[src/rtl/pcie_link_reset_seq.sv]
// rtl/pcie_link_reset_seq.sv - timed PERST#/npor sequencer with LTSSM L0 watch and retry
// Holds the PCIe HIP in reset for a fixed time, then waits for a stable L0 or retries.
module pcie_link_reset_seq #(
  parameter int unsigned PERST_CYCLES        = 100000,
  parameter int unsigned LINK_TIMEOUT_CYCLES = 5000000,
  parameter int unsigned STABLE_CYCLES       = 16,
  parameter int unsigned MAX_RETRIES         = 3,
  parameter logic [4:0]  LTSSM_L0            = 5'h0F,
  parameter int unsigned CNT_W               = 24,
  parameter int unsigned RTY_W               = 2
) (
  input  logic             clk,
  input  logic             reset_n,
  input  logic             hps_reset_n,
  input  logic             sw_reset_req,
  input  logic [4:0]       ltssm_state,
  output logic             perst_n,
  output logic             npor,
  output logic             link_up,
  output logic             link_fail,
  output logic [RTY_W-1:0] retry_count,
  output logic [1:0]       seq_state
);

  localparam logic [1:0] ST_RST_ASSERT = 2'd0;
  localparam logic [1:0] ST_TRAINING   = 2'd1;
  localparam logic [1:0] ST_LINK_UP    = 2'd2;
  localparam logic [1:0] ST_FAILED     = 2'd3;

  localparam int unsigned STB_W = (STABLE_CYCLES > 1) ? $clog2(STABLE_CYCLES) : 1;

  localparam logic [CNT_W-1:0] PERST_LAST   = CNT_W'(PERST_CYCLES - 1);
  localparam logic [CNT_W-1:0] TIMEOUT_LAST = CNT_W'(LINK_TIMEOUT_CYCLES - 1);
  localparam logic [STB_W-1:0] STABLE_LAST  = STB_W'(STABLE_CYCLES - 1);
  localparam logic [RTY_W-1:0] RETRY_MAX    = RTY_W'(MAX_RETRIES);

  logic [1:0]       state_q, state_d;
  logic [CNT_W-1:0] cnt_q, cnt_d;
  logic [STB_W-1:0] stable_cnt_q, stable_cnt_d;
  logic [RTY_W-1:0] retry_q, retry_d;
  logic             sw_req_prev_q, sw_req_prev_d;
  logic [4:0]       ltssm_meta_q, ltssm_meta_d;
  logic [4:0]       ltssm_s_q, ltssm_s_d;
  logic             perst_n_q, perst_n_d;
  logic             npor_q, npor_d;
  logic             link_up_q, link_up_d;
  logic             link_fail_q, link_fail_d;

  logic req_edge;
  logic ltssm_is_l0;
  logic retry_left;

  always_comb begin
    state_d       = state_q;
    cnt_d         = cnt_q;
    stable_cnt_d  = stable_cnt_q;
    retry_d       = retry_q;
    sw_req_prev_d = sw_reset_req;
    ltssm_meta_d  = ltssm_state;
    ltssm_s_d     = ltssm_meta_q;

    req_edge    = sw_reset_req & ~sw_req_prev_q;
    ltssm_is_l0 = (ltssm_s_q == LTSSM_L0);
    retry_left  = (retry_q < RETRY_MAX);

    if (!hps_reset_n || req_edge) begin
      state_d      = ST_RST_ASSERT;
      cnt_d        = '0;
      stable_cnt_d = '0;
      retry_d      = '0;
    end else begin
      case (state_q)
        ST_RST_ASSERT: begin
          stable_cnt_d = '0;
          if (cnt_q == PERST_LAST) begin
            state_d = ST_TRAINING;
            cnt_d   = '0;
          end else begin
            cnt_d = cnt_q + CNT_W'(1);
          end
        end
        ST_TRAINING: begin
          cnt_d        = cnt_q + CNT_W'(1);
          stable_cnt_d = ltssm_is_l0 ? stable_cnt_q + STB_W'(1) : '0;
          // Stability is checked first so it wins over a coincident timeout.
          if (ltssm_is_l0 && (stable_cnt_q == STABLE_LAST)) begin
            state_d      = ST_LINK_UP;
            cnt_d        = '0;
            stable_cnt_d = '0;
          end else if (cnt_q == TIMEOUT_LAST) begin
            cnt_d        = '0;
            stable_cnt_d = '0;
            if (retry_left) begin
              retry_d = retry_q + RTY_W'(1);
              state_d = ST_RST_ASSERT;
            end else begin
              state_d = ST_FAILED;
            end
          end
        end
        ST_LINK_UP: begin
          if (!ltssm_is_l0) begin
            cnt_d        = '0;
            stable_cnt_d = '0;
            if (retry_left) begin
              retry_d = retry_q + RTY_W'(1);
              state_d = ST_RST_ASSERT;
            end else begin
              state_d = ST_FAILED;
            end
          end
        end
        default: begin
          state_d = ST_FAILED;
        end
      endcase
    end

    perst_n_d   = (state_d == ST_TRAINING) || (state_d == ST_LINK_UP);
    npor_d      = perst_n_d;
    link_up_d   = (state_d == ST_LINK_UP);
    link_fail_d = (state_d == ST_FAILED);
  end

  always_ff @(posedge clk) begin
    if (!reset_n) begin
      state_q       <= ST_RST_ASSERT;
      cnt_q         <= '0;
      stable_cnt_q  <= '0;
      retry_q       <= '0;
      sw_req_prev_q <= 1'b1;
      ltssm_meta_q  <= '0;
      ltssm_s_q     <= '0;
      perst_n_q     <= 1'b0;
      npor_q        <= 1'b0;
      link_up_q     <= 1'b0;
      link_fail_q   <= 1'b0;
    end else begin
      state_q       <= state_d;
      cnt_q         <= cnt_d;
      stable_cnt_q  <= stable_cnt_d;
      retry_q       <= retry_d;
      sw_req_prev_q <= sw_req_prev_d;
      ltssm_meta_q  <= ltssm_meta_d;
      ltssm_s_q     <= ltssm_s_d;
      perst_n_q     <= perst_n_d;
      npor_q        <= npor_d;
      link_up_q     <= link_up_d;
      link_fail_q   <= link_fail_d;
    end
  end

  assign perst_n     = perst_n_q;
  assign npor        = npor_q;
  assign link_up     = link_up_q;
  assign link_fail   = link_fail_q;
  assign retry_count = retry_q;
  assign seq_state   = state_q;

endmodule
[config.mk]
export PLATFORM = asap7
export DESIGN_NAME = pcie_link_reset_seq
export DESIGN_NICKNAME = d
export VERILOG_FILES = /design/src/rtl/pcie_link_reset_seq.sv
export SDC_FILE = /design/constraint.sdc
export NUM_CORES = 1
export LEC_CHECK = 0
export BUFFER_PORTS_ARGS = -buffer_cell BUFx2_ASAP7_75t_R
export CAP_MARGIN = 40
export CORE_MARGIN = 3
export CORE_UTILIZATION = 55
export CORNER = BC
export CTS_CLUSTER_SIZE = 40
export DETAILED_ROUTE_END_ITERATION = 7
export GPL_ROUTABILITY_DRIVEN = 0
export MAX_ROUTING_LAYER = M5
export PLACE_DENSITY = 0.75
export SLEW_MARGIN = 20
export SYNTH_ARGS = -nofsm -noshare
export SYNTH_HDL_FRONTEND = slang
export SYNTH_SLANG_ARGS = --single-unit
[constraint.sdc]
# times in ps, capacitances in fF
create_clock -name clk -period 315 [get_ports clk]
set_input_delay 15.75 -clock clk [delete_from_list [all_inputs] [get_ports clk]]
set_output_delay 15.75 -clock clk [all_outputs]
set_load 1 [all_outputs]
* Word level (Yosys, flattened, before mapping)
Index checks and enable logic that the tools add are counted.
** Cells by class
- Bitwise logic cells :: 3
- Order comparisons :: 1
- $add $sub $neg :: 3
- Reduce and logical (&&, ||, !) cells :: 10
- Mux-type cells :: 22
- Equality and inequality tests :: 12
** Operators with widths (count)
- 2-to-1 mux 24 bit :: 4
- one-hot mux 24 bit (3 select lines) :: 1
- adder 24 x 1 -> 24 bit (second input constant) :: 1
- == test 24 x 17 -> 1 bit (second input constant) :: 1
- == test 24 x 23 -> 1 bit (second input constant) :: 1
- 2-to-1 mux 2 bit :: 10
- 2-to-1 mux 4 bit :: 4
- one-hot mux 4 bit (3 select lines) :: 1
- == test 2 bit (second input constant) :: 3
- inequality test 2 bit (second input constant) :: 3
- one-hot mux 2 bit (3 select lines) :: 1
- == test 5 x 4 -> 1 bit (second input constant) :: 1
- adder 4 x 1 -> 4 bit (second input constant) :: 1
- == test 2 x 1 -> 1 bit (second input constant) :: 2
- == test 4 bit (second input constant) :: 1
- one-hot mux 2 bit (2 select lines) :: 1
- AND reduction 4 bit :: 1
- nonzero test 3 bit :: 1
- adder 2 x 1 -> 2 bit (second input constant) :: 1
- zero test 2 bit :: 1
- logical OR 1 bit :: 2
- < comparator 2 bit (second input constant) :: 1
- NOT 1 bit :: 2
- AND reduction 2 bit :: 1
- other kinds (5) :: 5
** Storage, ports and cells
- Bits of input ports :: 9
- Flip-flop bits (word level) :: 46
- Output and inout port bits :: 8
- Logic and storage cells :: 61

* Depth between registers and ports, before layout
Gate-level depths: netlist of the first run.
- Depth after elaboration :: 8
- Depth in mapped cells :: 8
- Depth with buffers taken out :: 6

* Worst setup path after synthesis of the first run
Ideal clock, no wire load.
- Path kind :: reg-to-reg
- Start :: register cnt_q[0]
- End :: register cnt_q[0]
- Arrival :: 228.3 ps
- Stages on the path, launching flop included :: 8
- Path buffers :: 1
- Path slack :: 80.5 ps
- Library setup time :: 6.2 ps
- Period minus slack after synthesis :: 234.5 ps
- Data required time :: 308.8 ps
- Path through :: DFFHQNx1 OR4x1 OR3x1 OR5x1 AO21x1 OA211x2 BUFx6f AND2x2
** On the way
- Longest elaborated chain between the ends :: 4
- Elaborated cells between the ends (all ways) :: 7
- Those cells by class :: add/sub: 1; eq/ne: 2; mux: 4
** Ends and longest elaborated chain
- from (decl) :: line 38 : logic [CNT_W-1:0] cnt_q, cnt_d;
- from (signal assigned) :: line 140 : cnt_q <= cnt_d;
- adder 24 x 1 -> 24 bit or == test 24 x 23 -> 1 bit (tied branches) :: line 79, 83, 90
- 2-to-1 mux 24 bit :: line 90 : end else if (cnt_q == TIMEOUT_LAST) begin
- 2-to-1 mux 24 bit :: line 86 : if (ltssm_is_l0 && (stable_cnt_q == STABLE_LAST)) begin
- one-hot mux 24 bit (3 select lines) * :: line 72 : case (state_q)
Every way passes the cells marked *; elsewhere a longest branch is shown, timed or not.
A chain may end at the register's enable or synchronous reset.

* Worst setup path in the final report of the first run
- Start :: register cnt_q[0]
- End :: register cnt_q[5]
Same word-level chain as after synthesis.

==> results.yml, run 1 <==
min_path:
  min-delay-start: "hps_reset_n"
  worst_hold_path_type: "in2reg"
route:
  wl_m3_um: 260
  finalWirelength_um: 533
  drt_iter0_drc: 38
  route.antenna.remaining_nets: 0
  vias_post_dr: 2116
  detail_route.first_pass.iterations: 4
  vias_per_cell: 6.24
  wirelength_m2_um: 220
  drc_errors: 0
  detail_route.wl_per_cell_um: 1.57
  wl_m4_um: 40
timing:
  final-max-slew-violation-count: 0
  final.setup_skew_ps: 4.97
  grt_setup_unrepaired: "no"
  worst_slew_pin_slew_ps: 62.7
  finalSetupViolations: 0
  setup_slack_ps: 49.0
  period_needed_ps: 266
  slew-limit-headroom_pct: 80.4
  period_share_pct: 84.4
  clock.fmax_mhz: 3760
  final.setup.tns_ps: 0
  hold_violations: 0
clock_network:
  clkTransAtPathRegs_ps: 33
  postCtsResizedCells: 0
  cts_setup_buffers: 0
  postCtsHoldBufs: 19
  cts_inserted_buffers: 5
  max-clock-path-buffers: 2
  cts_num_sinks: 46
  ctsHtreeMaxLevel: 2
  cts_root_buf: "BUFx2"
  clk_latency_ps: 42
  cts_tree: "done"
floorplanning:
  row_count: 27
  io_pins: 17
  initial_utilization_pct: 58.5
  coreArea_um2: 55.5
  die_height_um: 13.7
  floorplan.die_area_um2: 187
  chipWidth_um: 13.7
logic_synthesis:
  synth_top_cell_area_share_pct: 41.3
  postSynthCellCount: 249
  synth_warnings: 1
  synth_nets: 258
  most_instantiated_flip_flop_cell_in_the_synthesis_netlist: "DFFHQNx1"
  synth_compound_area_share_pct: 9.07
  syn-mean-instance-area_um2: 0.130
  ys_types: 24
  most_common_cell_in_the_synthesized_netlist: "DFFHQNx1"
  synth_async_sr_flop_share_pct: 0
  dominant_combinational_cell_family_by_area_after_synthesis: "simple AND/OR/NAND/NOR gates"
  synth_adder_area_share_pct: 0
  postSynthRegisterBits: 46
  synth_seq_area_share_pct: 41.3
  syn-cell-area_um2: 32.5
  yosys.area.top_type: "DFFHQNx1"
  post_synthesis_share_of_cell_area_spent_on_and_or_nand_and_nor_gates_pct: 35.1
  post_synth_main_area_contributors: "DFFHQNx1 41%, AND2x2 8.9%, XNOR2x2 6.4%"
  synth_xor_xnor_area_share_pct: 7.90
  synthTopCellsByCount: "46 x DFFHQNx1, 34 x INVx1, 33 x AND2x2"
worst_setup_path:
  crit-reg2reg-launch: "cnt_q[0]"
  type_of_origin_of_the_critical_path: "flop"
  setup.worst_path.class: "reg2reg"
  timing.critical_path.from: "cnt_q[0]"
  critPathCaptureType: "flop"
  worst_ep_required_time_ps: 359
  timing.critical_path.fanout_max: 24
  timing.critical_path.arrival_ps: 310
layout:
  drive_above_1_share_pct: 38.9
  multi_input_comb_area_um2: 16.9
  antenna_diode_count: 0
  area_taken_by_flip_flops_and_latches_um2: 13.4
  syn_to_final_growth_pct: 13.6
  post-route-cell-area_um2: 36.9
  nNetsFinal: 293
  fill_cells: 293
placement:
  placed_area_um2: 34.6
  post_dp_hpwl_um: 393
  dp_worst_setup_slack_ps: 44.5
  buffer_ports.inserted: 16
power_and_ir_drop:
  p_leak_nw: 23.1
  ir_drop_v: 0.00305
  total_power_uw: 384
  power.density_cell_area_mw_per_mm2: 10400
grt:
  grt_overflow: 0
  grt_pass1_vias: 1997
  grt_first_pass_wirelength_um: 896
  globalRouteTotalUtil_pct: 4.52
  grt_max_degree: 25
run:
  maxCapViolCount: 0
run_status:
  status: "finished, final reports clean"
-- state kept, by name, indices dropped and copies added (netlist names) --
signal,count
npor,1
sw_req_prev_q,1
seq_state,2
link_fail,1
link_up,1
retry_count,2
ltssm_meta_q,5
cnt_q,24
stable_cnt_q,4
ltssm_s_q,5
-- cell type report --
type,count,share of cell area (%)
clock inverters,1,0.198
clock buffers,7,2.37
flip-flops and latches,46,36.3
multi-input cells,162,45.9
repair buffers,35,6.91
inverters,34,4.03
well taps,54,4.27
-- layer usage --
| layer | GRT usage [%] | vias to the layer above | share of wire, % |
|---|---|---|---|
| M4 | 1.50 | 13 | 7.5 |
| M3 | 6.80 | 82 | 49 |
| M5 | 0.921 | 0 | 2.3 |
| M6 | - | 0 | 0 |
| M1 | - | 912 | - |
| M2 | 7.61 | 1109 | 41 |
| M7 | - | - | 0 |
-- final timing paths --
check / to / slack (ps) / depth (start not counted)
setup / recovery: cnt_q[5] / 49 / 6
hold / removal: retry_count[1] / 6 / 4
setup reg to reg: cnt_q[5] / 49 / 6
hold reg to reg: retry_count[1] / 39 / 1
-- stage by stage --
step / std cells / hold WS, ps / utilization, %
floorplan: 249 / 14.9 / -
global placement: 312 / 29.6 / 62.3
detailed placement: 312 / 29.7 / 62.3
CTS: 339 / 4.75 / 66.5
global route: 339 / 5.09 / 66.5
finish: 339 / 5.80 / 66.5
-- where the power goes --
group	leakage [nW]	switching, mW	internal, mW	total, mW
logic	14.9	0.00761	0.0102	0.0178
registers	7.52	0.00142	0.221	0.222
clock network	0.766	0.0735	0.0698	0.143
total	23.1	0.0825	0.301	0.384
-- cell usage in the layout, fill, tap and decap left out, types with 4 or more instances in the layout --
cell type  count
DFFHQNx1      46
BUFx2         41
INVx1         34
AND2x2        33
OR4x1         16
AND3x1        15
XNOR2x2       13
NAND2x1       12
OR3x1         11
OR5x1          8
OR2x2          7
AO21x1         7
NOR2x1         6
OA21x2         6
AND4x1         5
OA211x2        4
OAI21x1        4
-- cells by family after synthesis --
family	Yosys count
simple gates	120
compound gates	26
buf+inv	41
flops	46
xor+xnor	16
-- critical path, stage by stage (launching register included) --
cell and delay (ps):
DFFHQNx1 51, OR4x1 38, OR3x1 26, OR5x1 45, AO21x1 19, OA211x2 47, OA211x2 40
Note: power is estimated with default switching activity, not from simulation.
==> inputs of run 2 (changes only) <==
CORE_UTILIZATION = 54   (was 55)
PLACE_DENSITY = 0.77   (was 0.75)
clock period = 240 ps   (was 315 ps; I/O delays follow)
==> results.yml, run 2 (synthesis gave the netlist of run 1 again) <==
floorplanning:
  floorplan.die_area_um2: 189
  io_pins: 17
  die_height_um: 13.8
  initial_utilization_pct: 57.7
  row_count: 27
  chipWidth_um: 13.8
  coreArea_um2: 56.3
worst_setup_path:
  cpMaxStageDelayCell: "DFFHQNx1"
  timing.reg2reg.worst_path_depth: 7
  setup.worst_path.class: "reg2reg"
  type_of_origin_of_the_critical_path: "flop"
  critical_path.endpoint: "cnt_q[16]"
  worst_ep_required_time_ps: 283
  timing.critical_path.from: "cnt_q[1]"
  cp_slowest_stage_delay_ps: 50
  worstPathBufferInverterCount: 1
  critical_path_depth: 7
  critPathCaptureType: "flop"
  crit_family: "simple AND/OR/NAND/NOR gates"
  worst_reg_to_reg_setup_slack_ps: 13
  cp_cell_sequence: "OR4x1 -> OR3x1 -> OR5x1 -> AO21x1 -> OA211x2 -> BUFx3 -> AND2x2"
  crit-reg2reg-launch: "cnt_q[1]"
  timing.critical_path.fanout_max: 13
  timing.critical_path.arrival_ps: 270
  worstReg2RegEnd: "cnt_q[16]"
run_status:
  status: "finished, final reports clean"
route:
  vias_per_cell: 6.18
  finalWirelength_um: 525
  drt_iter0_drc: 65
  route.antenna.remaining_nets: 0
  vias_post_dr: 2158
  wl_m4_um: 40
  drc_errors: 0
  wl_m3_um: 257
  wirelength_m2_um: 212
  detail_route.wl_per_cell_um: 1.50
  detail_route.first_pass.iterations: 4
timing:
  grt_setup_unrepaired: "no"
  clock.fmax_mhz: 4410
  final-max-slew-violation-count: 0
  final.setup.tns_ps: 0
  worst_slew_pin_slew_ps: 50.3
  finalSetupViolations: 0
  slew-limit-headroom_pct: 84.3
  period_needed_ps: 227
  period_share_pct: 94.5
  final.setup_skew_ps: 4.54
  hold_violations: 0
layout:
  reg_with_most_ffs: "cnt_q"
  drive_above_1_share_pct: 41.0
  antenna_diode_count: 0
  layout_top_registers: "cnt_q (24), ltssm_meta_q (5), ltssm_s_q (5)"
  nNetsFinal: 303
  final_cells: 349
  most_frequent_cells_in_the_layout: "46 x DFFHQNx1, 40 x BUFx2, 34 x INVx1"
  layout_commonest_cell: "DFFHQNx1"
  largest_reg_flops: 24
  syn_to_final_growth_pct: 15.8
grt:
  grt_max_degree: 16
  grt_overflow: 0
  grt_pass1_vias: 2032
  globalRouteTotalUtil_pct: 4.42
  grt_first_pass_wirelength_um: 885
placement:
  post_dp_hpwl_um: 396
  buffer_ports.inserted: 16
  numPlacedInstances: 322
power_and_ir_drop:
  power.density_cell_area_mw_per_mm2: 12900
  p_leak_nw: 24.3
  ir_drop_v: 0.00303
  total_power_uw: 483
clock_network:
  cts_setup_buffers: 0
  clk_latency_ps: 43
  postCtsResizedCells: 0
  clkTransAtPathRegs_ps: 33
  cts_tree: "done"
  max-clock-path-buffers: 2
  ctsHtreeMaxLevel: 2
  cts_num_sinks: 46
  cts_root_buf: "BUFx2"
  cts_inserted_buffers: 5
min_path:
  worst_hold_path_type: "in2reg"
run:
  maxCapViolCount: 0
run 2: changes by cell type in the layout (fill, tap and decap cells not counted), sizes merged:
cell | previous run | this run
BUF | 42 | 51
INV | 35 | 36
run 2: worst register-to-register path, delay by kind of cell (launching register included):
family                 cells  stage delay (ps)
AOI/OAI and AO/OA          2               43
buffers and inverters      1               21
DFF                        1               50
and+or+nand+nor            4              116
run 2: cell type report:
cell class / count / area [µm²]
timing repair buffer: 45 / 3.43
inverter: 34 / 1.49
clock inverter: 2 / 0.190
clock buffer: 6 / 0.598
tap: 54 / 1.57
multi-input combinational: 162 / 16.9
sequential: 46 / 13.4
fill: 295 / 18.7
run 2: worst min path at each step:
stage                   startpoint         endpoint  slack, ps  cells after the start
floorplan             sw_reset_req    sw_req_prev_q         11                      2
global placement    ltssm_state[2]  ltssm_meta_q[2]         26                      2
detailed placement  ltssm_state[4]  ltssm_meta_q[4]         26                      2
CTS                    hps_reset_n   retry_count[1]        0.5                      4
global route           hps_reset_n   retry_count[1]          2                      4
finish                 hps_reset_n   retry_count[1]          2                      4
run 2: report_power, final:
group,internal (mW),switching (mW)
clock,0.0638,0.102
combinational,0.0146,0.0106
sequential,0.290,0.00158
total,0.369,0.115
run 2: what timing repair did:
item                                   in CTS  in global routing
hold buffers                               19                  0
endpoints found under the hold margin      17                  0
setup endpoints to repair                   0                  0
run 2: routing by layer:
| layer | track usage, % | part of all wire, % | vias to the layer above |
|---|---|---|---|
| M1 | - | - | 932 |
| M2 | 7.08 | 40 | 1123 |
| M3 | 6.71 | 49 | 81 |
| M4 | 1.58 | 7.6 | 22 |
| M5 | 1.15 | 2.9 | 0 |
| M6 | - | 0 | 0 |
| M7 | - | 0 | - |
run 2: metrics by stage:
step | instance area [µm²] | utilization, % | worst slack (ps) | hold slack, ps
3_3_place_gp | 35.4 | 63.0 | 19.1 | 25.8
6_report | 37.6 | 66.8 | 13.2 | 2.23
3_5_place_dp | 35.4 | 63.0 | 15.5 | 26.1
5_1_grt | 37.6 | 66.8 | 7.68 | 1.63
4_1_cts | 37.6 | 66.8 | 15.3 | 0.529
2_1_floorplan | 32.5 | - | 5.53 | 11.1
